$ cat src/rtl/ch_seq_pkg.sv
// Shared types and sizing helpers for the channel sequencer.
package ch_seq_pkg;

   typedef enum logic {
      ST_IDLE = 1'b0,
      ST_SCAN = 1'b1
   } state_t;

   localparam int NCH_DEF   = 8;
   localparam int OVR_W_DEF = 8;

   // Smallest index width able to address nch channels (never below 1 bit).
   function automatic int sel_w_for(input int nch);
      return (nch <= 2) ? 1 : $clog2(nch);
   endfunction

   // Saturation value of an ovr_w-bit overrun counter.
   function automatic longint unsigned ovr_sat(input int ovr_w);
      return (longint'(1) << ovr_w) - 1;
   endfunction

endpackage

$ cat src/rtl/ch_next_find.sv
// Combinational search over a channel mask: next set index above cur and lowest set index.
module ch_next_find
   import ch_seq_pkg::*;
#(
   parameter int NCH   = NCH_DEF,
   parameter int SEL_W = sel_w_for(NCH)
) (
   input  logic [NCH-1:0]   i_mask,
   input  logic [SEL_W-1:0] i_cur,
   output logic [SEL_W-1:0] o_nxt,
   output logic             o_found,
   output logic [SEL_W-1:0] o_low
);

   // Descending scan so the last hit is the smallest qualifying index.
   always_comb begin
      o_nxt   = '0;
      o_found = 1'b0;
      o_low   = '0;
      for (int i = NCH - 1; i >= 0; i--) begin
         if (i_mask[i] && (i > int'(i_cur))) begin
            o_nxt   = SEL_W'(i);
            o_found = 1'b1;
         end
         if (i_mask[i]) begin
            o_low = SEL_W'(i);
         end
      end
   end

endmodule

$ cat src/rtl/ch_seq.sv
// Masked, back-pressured channel sequencer with overrun reporting.
//   state   | meaning
//   ST_IDLE | no scan; waiting for a qualified strobe with a non-zero mask
//   ST_SCAN | presenting one channel per accepted beat from the latched mask
module ch_seq
   import ch_seq_pkg::*;
#(
   parameter int NCH   = NCH_DEF,
   parameter int SEL_W = sel_w_for(NCH),
   parameter int OVR_W = OVR_W_DEF
) (
   input  logic             clk,
   input  logic             reset_n,
   input  logic             strobe,
   input  logic             en,
   input  logic [NCH-1:0]   ch_mask,
   input  logic             ready,
   output logic             req_data,
   output logic [SEL_W-1:0] sel,
   output logic             first,
   output logic             last,
   output logic             busy,
   output logic             overrun,
   output logic [OVR_W-1:0] ovr_count
);

   localparam logic [OVR_W-1:0] OVR_MAX = OVR_W'(ovr_sat(OVR_W));

   state_t           r_state;
   logic [NCH-1:0]   r_mask;
   logic [SEL_W-1:0] r_sel;
   logic             r_overrun;
   logic [OVR_W-1:0] r_ovr_count;

   state_t           w_state_nxt;
   logic [NCH-1:0]   w_mask_nxt;
   logic [SEL_W-1:0] w_sel_nxt;
   logic             w_overrun_nxt;
   logic [OVR_W-1:0] w_ovr_count_nxt;

   logic             w_go;
   logic             w_scan;
   logic [NCH-1:0]   w_find_mask;
   logic [SEL_W-1:0] w_nxt;
   logic             w_found;
   logic [SEL_W-1:0] w_low;

   assign w_go   = strobe & en;
   assign w_scan = (r_state == ST_SCAN);

   // One finder serves both the start-of-scan lookup (live mask) and the in-scan walk.
   assign w_find_mask = w_scan ? r_mask : ch_mask;

   ch_next_find #(
      .NCH   (NCH),
      .SEL_W (SEL_W)
   ) u_find (
      .i_mask  (w_find_mask),
      .i_cur   (r_sel),
      .o_nxt   (w_nxt),
      .o_found (w_found),
      .o_low   (w_low)
   );

   always_comb begin
      w_state_nxt     = r_state;
      w_mask_nxt      = r_mask;
      w_sel_nxt       = r_sel;
      w_overrun_nxt   = 1'b0;
      w_ovr_count_nxt = r_ovr_count;
      case (r_state)
         ST_IDLE: begin
            if (w_go && (|ch_mask)) begin
               w_mask_nxt  = ch_mask;
               w_sel_nxt   = w_low;
               w_state_nxt = ST_SCAN;
            end
         end
         ST_SCAN: begin
            if (ready) begin
               if (w_found) begin
                  w_sel_nxt = w_nxt;
               end else begin
                  w_state_nxt = ST_IDLE;
               end
            end
            if (w_go) begin
               w_overrun_nxt = 1'b1;
               if (r_ovr_count != OVR_MAX) begin
                  w_ovr_count_nxt = r_ovr_count + 1'b1;
               end
            end
         end
         default: w_state_nxt = ST_IDLE;
      endcase
   end

   always_ff @(posedge clk or negedge reset_n) begin
      if (!reset_n) begin
         r_state     <= ST_IDLE;
         r_mask      <= '0;
         r_sel       <= '0;
         r_overrun   <= 1'b0;
         r_ovr_count <= '0;
      end else begin
         r_state     <= w_state_nxt;
         r_mask      <= w_mask_nxt;
         r_sel       <= w_sel_nxt;
         r_overrun   <= w_overrun_nxt;
         r_ovr_count <= w_ovr_count_nxt;
      end
   end

   assign req_data  = w_scan;
   assign busy      = w_scan;
   assign sel       = r_sel;
   assign first     = w_scan & (r_sel == w_low);
   assign last      = w_scan & ~w_found;
   assign overrun   = r_overrun;
   assign ovr_count = r_ovr_count;

endmodule

$ cat config.mk
export PLATFORM = ihp-sg13g2
export DESIGN_NAME = ch_seq
export DESIGN_NICKNAME = d
export VERILOG_FILES = /design/src/rtl/ch_seq_pkg.sv /design/src/rtl/ch_next_find.sv /design/src/rtl/ch_seq.sv
export SDC_FILE = /design/constraint.sdc
export NUM_CORES = 1
export LEC_CHECK = 0
export ABC_AREA = 0
export BUFFER_PORTS_ARGS = -buffer_cell sg13g2_buf_4
export CORE_ASPECT_RATIO = 0.9
export CORE_MARGIN = 20
export CORE_UTILIZATION = 35
export CTS_BUF_LIST = sg13g2_buf_4 sg13g2_buf_8
export DETAILED_ROUTE_END_ITERATION = 8
export PLACE_DENSITY_LB_ADDON = 0.08
export SLEW_MARGIN = 15
export SYNTH_ARGS = -nofsm -noshare
export SYNTH_HDL_FRONTEND = slang
export SYNTH_SLANG_ARGS = --single-unit
$ cat constraint.sdc
create_clock -name clk -period 1.46 [get_ports clk]
set_input_delay 0.292 -clock clk [delete_from_list [all_inputs] [get_ports clk]]
set_output_delay 0.292 -clock clk [all_outputs]
set_load 0.02 [all_outputs]
==> results of run 1 <==
==> layer usage <==
metal / up-vias / part of all wire (%) / track usage [%] / wire length, um
Metal1: 657 / - / - / -
Metal2: 518 / 50 / 10.2 / 2540
Metal3: 23 / 48 / 8.45 / 2460
Metal4: 0 / 2.1 / 0 / 109
Metal5: - / 0 / 0 / 0
==> power groups by stage <==
stage	clock network, uW	logic [uW]	registers, uW
final	274	1480	1280
after global routing	311	1630	1310
after CTS	289	1440	1280
after detailed placement	0	1400	1290
after global placement	0	1390	1280
after floorplan	0	962	1310
==> stage by stage <==
step                      setup slack, ps  power, uW
after floorplan                      61.0       2270
after global placement              -10.0       2670
after detailed placement            -35.8       2690
after CTS                            -141       3020
after global routing                 -230       3250
final                                -146       3040
==> placed cells by master, fill, tap and decap left out <==
master,Yosys,routed
a21o_1,4,4
a21oi_1,7,7
a21oi_2,3,3
a22oi_1,4,4
and2_1,3,3
and3_2,1,1
and4_1,1,1
buf_1,1,26
buf_2,0,3
buf_4,1,32
buf_8,3,3
dfrbpq_1,21,20
dfrbpq_2,0,1
inv_1,8,11
inv_4,1,1
mux2_1,16,15
mux2_2,2,3
nand2_1,9,9
nand2b_1,3,3
nand3_1,8,8
nand3b_1,2,2
nand4_1,1,1
nor2_1,10,10
nor2b_1,7,6
nor2b_2,0,1
nor3_1,6,5
nor3_2,1,2
nor4_1,3,2
nor4_2,0,1
o21ai_1,12,12
or2_1,2,2
xnor2_1,6,6
xor2_1,2,2
==> synthesized netlist by cell type <==
cell type	count	area (um2)
dfrbpq_1	21	1030
mux2_1	16	290
o21ai_1	12	109
nor2_1	10	72.6
nand2_1	9	65.3
inv_1	8	43.5
nand3_1	8	72.6
a21oi_1	7	63.5
nor2b_1	7	63.5
nor3_1	6	54.4
xnor2_1	6	87.1
a21o_1	4	50.8
a22oi_1	4	43.4
a21oi_2	3	43.5
and2_1	3	27.2
buf_8	3	70.8
nand2b_1	3	27.2
nor4_1	3	32.7
mux2_2	2	39.9
nand3b_1	2	25.4
or2_1	2	18.1
xor2_1	2	29.0
and3_2	1	12.7
and4_1	1	14.5
buf_1	1	7.26
buf_16	1	45.4
buf_4	1	14.5
inv_4	1	10.9
nand4_1	1	10.9
nor3_2	1	16.3
==> flip-flops by register name, summed over array words and instances (netlist names) <==
register / count
busy: 1
overrun: 1
ovr_count: 8
r_mask: 8
sel: 3
==> worst min-delay path, cell delays in order <==
cell and delay (ps):
buf_4 70, inv_1 30, o21ai_1 50
==> kinds of logic (layout without fill, tap and decap cells) <==
family / Yosys count / in the layout / synth area share [%]
AND/OR/NAND/NOR: 57 / 57 / 20.6
AO/OA/AOI/OAI: 30 / 30 / 12.4
flip-flops: 21 / 21 / 41.3
multiplexers: 18 / 18 / 13.3
buffers and inverters: 15 / 76 / 7.72
XOR/XNOR: 8 / 8 / 4.66
==> area by class of cell <==
type | instances | area share (%)
Clock buffer | 5 | 2.31
Multi-Input combinational cell | 113 | 41.1
Sequential cell | 21 | 32.8
Inverter | 9 | 1.73
Timing Repair Buffer | 59 | 21.6
Clock inverter | 3 | 0.519
==> what timing repair did <==
item	4_1_cts	5_1_grt
endpoints found under the setup margin	2	5
resized for setup	3	2
hold endpoints to repair	0	0
pin swaps	3	4
gates cloned	0	0
setup buffers	3	6
hold buffers	0	0
==> how the worst max path moves through the flow <==
stage	slack, ps	endpoint	cells past startpoint
after floorplan	60	first	8
after global placement	-10	first	8
after detailed placement	-40	first	8
after CTS	-140	first	8
after global routing	-230	last	7
final	-150	last	7
==> summary.md, run 1 <==
| Metric | Value |
|---|---|
| Final wirelength | about 5100 um |
| Initial core utilization | a little under two fifths |
| Synth Cell Area | roughly 0.0025 mm2 |
| Number of buffers created by CTS | 5 |
| Port Buffer Count | 28 |
| Hold Violations, Final | 0 |
| Die Wd | around 130 um |
| Worst setup EP type | primary output |
| Power density cells | 965 mW/mm2 |
| FP Rows | 20 |
| Taps Inserted | 0 |
| Reg clk slew, reported paths | around 50 ps |
| Synth warn | 1 |
| Nets | 222 |
| Routed via count | 1198 |
| Number of cells produced by synthesis | between 100 and 150 |
| WP data required | 1170 ps |
| Total track usage | approximately 4.6% |
| Antenna cells | 0 |
| Routed len/inst | around 24 um |
| Crit path cell chain | buf_8 -> buf_1 -> mux2_2 -> a22oi_1 -> and4_1 -> and2_1 -> buf_8 |
| Status | complete, but fails checks |
| Hold Crit Class | primary input to flop |
| Pins over their fanout limit | 0 |
| Placed inst area | ~0.0030 mm2 |
| Iteration-0 DRC Markers | 73 |
| CP Launch Type | flop |
| Total gr overflow | 0 |
| Worst Reg-to-Reg Cells | 9 |
| Sw frac | 32.4% |
| First-pass GRT wire length | 7910 um |
| Largest net degree at the start of global routing | 9 |
| Peak supply drop | about 8.5 mV |
| Initial antenna violation count | 0 |
| Syn Area/Cell | ~17 um2 |
| CTS Buffer Depth | 2 |
| Max-slew violation count | 0 |
| Hold path start | ch_mask[7] |
| Fillers | ~420 |
| Final Cell Area | about 0.0031 mm2 |
| Arrival time worst endpoint | 1310 ps |
| Area Growth Syn to Fin | 26.3% |
| I/O Pins | 29 |
| Non-Filler Instances | 210 |
| Drc violations | 0 |
| Util after Layout | a little under half |
| P_int | 2050 uW |
| RSZ-0062 raised after global routing | yes |
| Setup slack, reg-to-reg | 30 ps |
| Reg2reg start | busy |
| Fmax | roughly 620 MHz |
| Combinational power share | 48.8% |
| CP delay by family, top | simple AND/OR/NAND/NOR gates |
| Failing checks | negative setup slack |
| Crit Path Class | flop to primary output |
| Setup Skew | between 9 and 10 ps |
| Hold depth | 3 |
| Clk Latency, worst-skew pair | roughly 200 ps |
| CORE AREA | around 0.0067 mm2 |
| Crit Path Max Fanout | 7 |
| Net Count, Synth | roughly 160 |
| Most numerous cell on the critical path | buf_8 |
| Seq pwr share | roughly 42% |
| Vias/cell | approximately 5.7 |
| CP Launch Point | busy |
| Setup ws final | -146 ps |
| Worst path max stage delay | between 200 and 250 ps |
| Max_cap viols | 0 |
| Crit-path slowest cell | dfrbpq_2 |
| Reg2reg end | sel[2] |
| Multi-input gate area | ~0.0013 mm2 |
| CTS tree | built |
| Root buffer cell | buf_4 |
| Antenna viol nets, final | 0 |
| Die ar. | around 0.015 mm2 |
| Die Y-Extent | between 100 and 150 um |
| Worst hold margin | between 200 and 300 ps |
| WP buf/inv | 3 |
| Vias in the first global route | between 1000 and 1500 |
| Synth unique cells | 30 |
| Accumulated negative setup slack | -280 ps |
| Rel. slew slack | just over 90% |
| H-Tree Depth | 2 |
| Sequential-to-total area share from yosys stat | slightly above 40% |
| Period utilization | 110% |
| P_sw | approximately 980 uW |
| Final setup viols | 2 |
| Register area | slightly above 0.001 mm2 |
| DRT Pass-1 Iters | 4 |
| DP Wirelength | approximately 4100 um |
| Minimum clock period | between 1500 and 2000 ps |
| Final Wtd Congestion | approximately 0.50 |
| Clk pwr share | approximately 9% |
| Worst-Margin Slew | 232 ps |
| CTS sink cnt | 21 |
| Seq cells post-synth | 21 |
| Share of cells above drive strength 1 | 24.3% |
| DP Cell Count | just under 200 |
| Leakage power | between 0.2 and 0.25 uW |
| Hold endpoint | r_mask[7] |
Note: power is estimated with default switching activity, not from simulation.
==> run 2: changes to the inputs <==
--- a/config.mk
+++ b/config.mk
@@ -13,6 +13,7 @@
 export CTS_BUF_LIST = sg13g2_buf_4 sg13g2_buf_8
 export DETAILED_ROUTE_END_ITERATION = 8
 export PLACE_DENSITY_LB_ADDON = 0.08
+export SETUP_SLACK_MARGIN = 0.02
 export SLEW_MARGIN = 15
 export SYNTH_ARGS = -nofsm -noshare
 export SYNTH_HDL_FRONTEND = slang
==> run 2 against run 1 <==
  * The run still ends with negative setup slack unresolved
  * Wire length down 0.55%
  * Final cell count stayed put
  * Setup slack gained 2.1 ps
==> summary.md, run 2 (synthesis gave the netlist of run 1 again) <==
| Metric | Value |
|---|---|
| Antenna cells | 0 (unchanged) |
| Largest net degree at the start of global routing | 9 (unchanged) |
| Worst Reg-to-Reg Cells | 9 (unchanged) |
| Max-slew violation count | 0 (unchanged) |
| DP Wirelength | 4100 um (unchanged) |
| Initial antenna violation count | 0 (unchanged) |
| Final setup viols | 2 (unchanged) |
| Power density cells | 963 mW/mm2 (was 965 mW/mm2) |
| Port Buffer Count | 28 (unchanged) |
| Total gr overflow | 0 (unchanged) |
| Commonest non-fill, non-tap cell in the layout | buf_4 (unchanged) |
| Setup ws final | -144 ps (was -146 ps) |
| Die Wd | 129 um (unchanged) |
| Final wirelength | 5080 um (was 5110 um) |
| Die Y-Extent | 120 um (unchanged) |
| Dpl ws | -35.8 ps (unchanged) |
| DRT Pass-1 Iters | 4 (unchanged) |
| Nets | 222 (unchanged) |
| I/O Pins | 29 (unchanged) |
| Clk Latency, worst-skew pair | 190 ps (was 200 ps) |
| Root buffer cell | buf_4 (unchanged) |
| Routed via count | 1198 (unchanged) |
| Vias in the first global route | 1299 (unchanged) |
| Fmax | 623 MHz (about the same) |
| CTS Buffer Depth | 2 (unchanged) |
| Antenna viol nets, final | 0 (unchanged) |
| CTS sink cnt | 21 (unchanged) |
| Initial core utilization | 37.3% (unchanged) |
| Hold Crit Class | primary input to flop (unchanged) |
| Final Wtd Congestion | 0.505 (unchanged) |
| Max_cap viols | 0 (unchanged) |
| Crit Path Class | flop to primary output (unchanged) |
| Rel. slew slack | 90.7% (unchanged) |
| Hold Violations, Final | 0 (unchanged) |
| Pins over their fanout limit | 0 (unchanged) |
| Die ar. | 0.0155 mm2 (unchanged) |
| Area Growth Syn to Fin | 26.3% (unchanged) |
| Share of cells above drive strength 1 | 24.3% (unchanged) |
| WP data required | 1170 ps (about the same) |
| CORE AREA | 0.00668 mm2 (unchanged) |
| Drc violations | 0 (unchanged) |
| First-pass GRT wire length | 7910 um (unchanged) |
| Hold depth | 3 (unchanged) |
| Period utilization | 110% (about the same) |
| Fillers | 422 (unchanged) |
| Routed len/inst | 24.2 um (was 24.3 um) |
| Minimum clock period | 1600 ps (was 1610 ps) |
| H-Tree Depth | 2 (unchanged) |
| Arrival time worst endpoint | 1310 ps (about the same) |
| Vias/cell | 5.70 (unchanged) |
| Leakage power | 0.237 uW (unchanged) |
| CTS tree | built (unchanged) |
| Reg clk slew, reported paths | 50 ps (about the same) |
| RSZ-0062 raised after global routing | yes (unchanged) |
| Peak supply drop | 8.50 mV (was 8.51 mV) |
| Status | complete, but fails checks (unchanged) |
| Number of buffers created by CTS | 5 (unchanged) |
| Post-cts hold buffer count | 0 (unchanged) |
| Commonest cells after routing, fill and taps aside | buf_4 (32), buf_1 (26), dfrbpq_1 (20), mux2_1 (15), o21ai_1 (12) (unchanged) |
| Taps Inserted | 0 (unchanged) |
| CP Launch Type | flop (unchanged) |
| Overall power consumption | 3030 uW (was 3040 uW) |
| Iteration-0 DRC Markers | 90 (was 73) |
| FP Rows | 20 (unchanged) |
| Worst-Margin Slew | 232 ps (about the same) |
| Setup Skew | 9.23 ps (was 9.05 ps) |
| Crit Path Max Fanout | 7 (unchanged) |
| Worst setup EP type | primary output (unchanged) |
| Failing checks | negative setup slack (unchanged) |
| Total track usage | 4.63% (unchanged) |
## run 2: cell counts in the layout (fill, tap and decap cells not counted)
No cell type changed its count.
## run 2: final timing paths
check / startpoint / to / slack (ps)
hold reg to reg: ovr_count[4] / ovr_count[4] / 300
max in group asynchronous: reset_n / r_mask[2] / 860
min in group asynchronous: reset_n / ovr_count[0] / 310
setup reg to reg: busy / sel[2] / 30
hold / removal: ch_mask[7] / r_mask[7] / 280
setup / recovery: busy / last / -140
## run 2: worst max-delay path, cell delays in order (launching register included)
cell	delay, ps
dfrbpq_2	230
buf_8	100
buf_1	70
mux2_2	190
a22oi_1	120
and4_1	210
and2_1	120
buf_8	80
## run 2: routing by layer
metal	vias to the layer above	wire length (um)	track usage (%)
Metal1	658	-	-
Metal4	0	129	0
Metal5	-	0	0
Metal2	512	2490	10.2
Metal3	28	2460	8.45
## run 2: power by group
part           total, uW  internal (uW)  switching (uW)
combinational       1480            814             662
sequential          1280           1110             175
clock                273            133             140
total               3030           2050             978
## run 2: stage by stage
step	cell area [um2]	hold WS, ps	setup TNS (ps)	utilization, %	std cells
2_1_floorplan	2500	280	0	-	149
3_3_place_gp	2980	287	-10.0	44.6	194
6_report	3150	283	-271	47.1	210
3_5_place_dp	2980	296	-35.8	44.6	194
5_1_grt	3150	279	-639	47.1	210
4_1_cts	3110	274	-187	46.5	205
## run 2: cell type report
type                    count  area (um2)  share of cell area, %
clock buffers               5        72.6                   2.31
clock inverters             3        16.3                  0.519
inverters                   9        54.4                   1.73
multi-input cells         113        1290                   41.1
flip-flops and latches     21        1030                   32.8
repair buffers             59         679                   21.6
## run 2: timing repair
action	CTS	global route
pin swaps	3	4
gates resized for setup	3	2
setup buffers	3	6
endpoints found under the setup margin	2	5
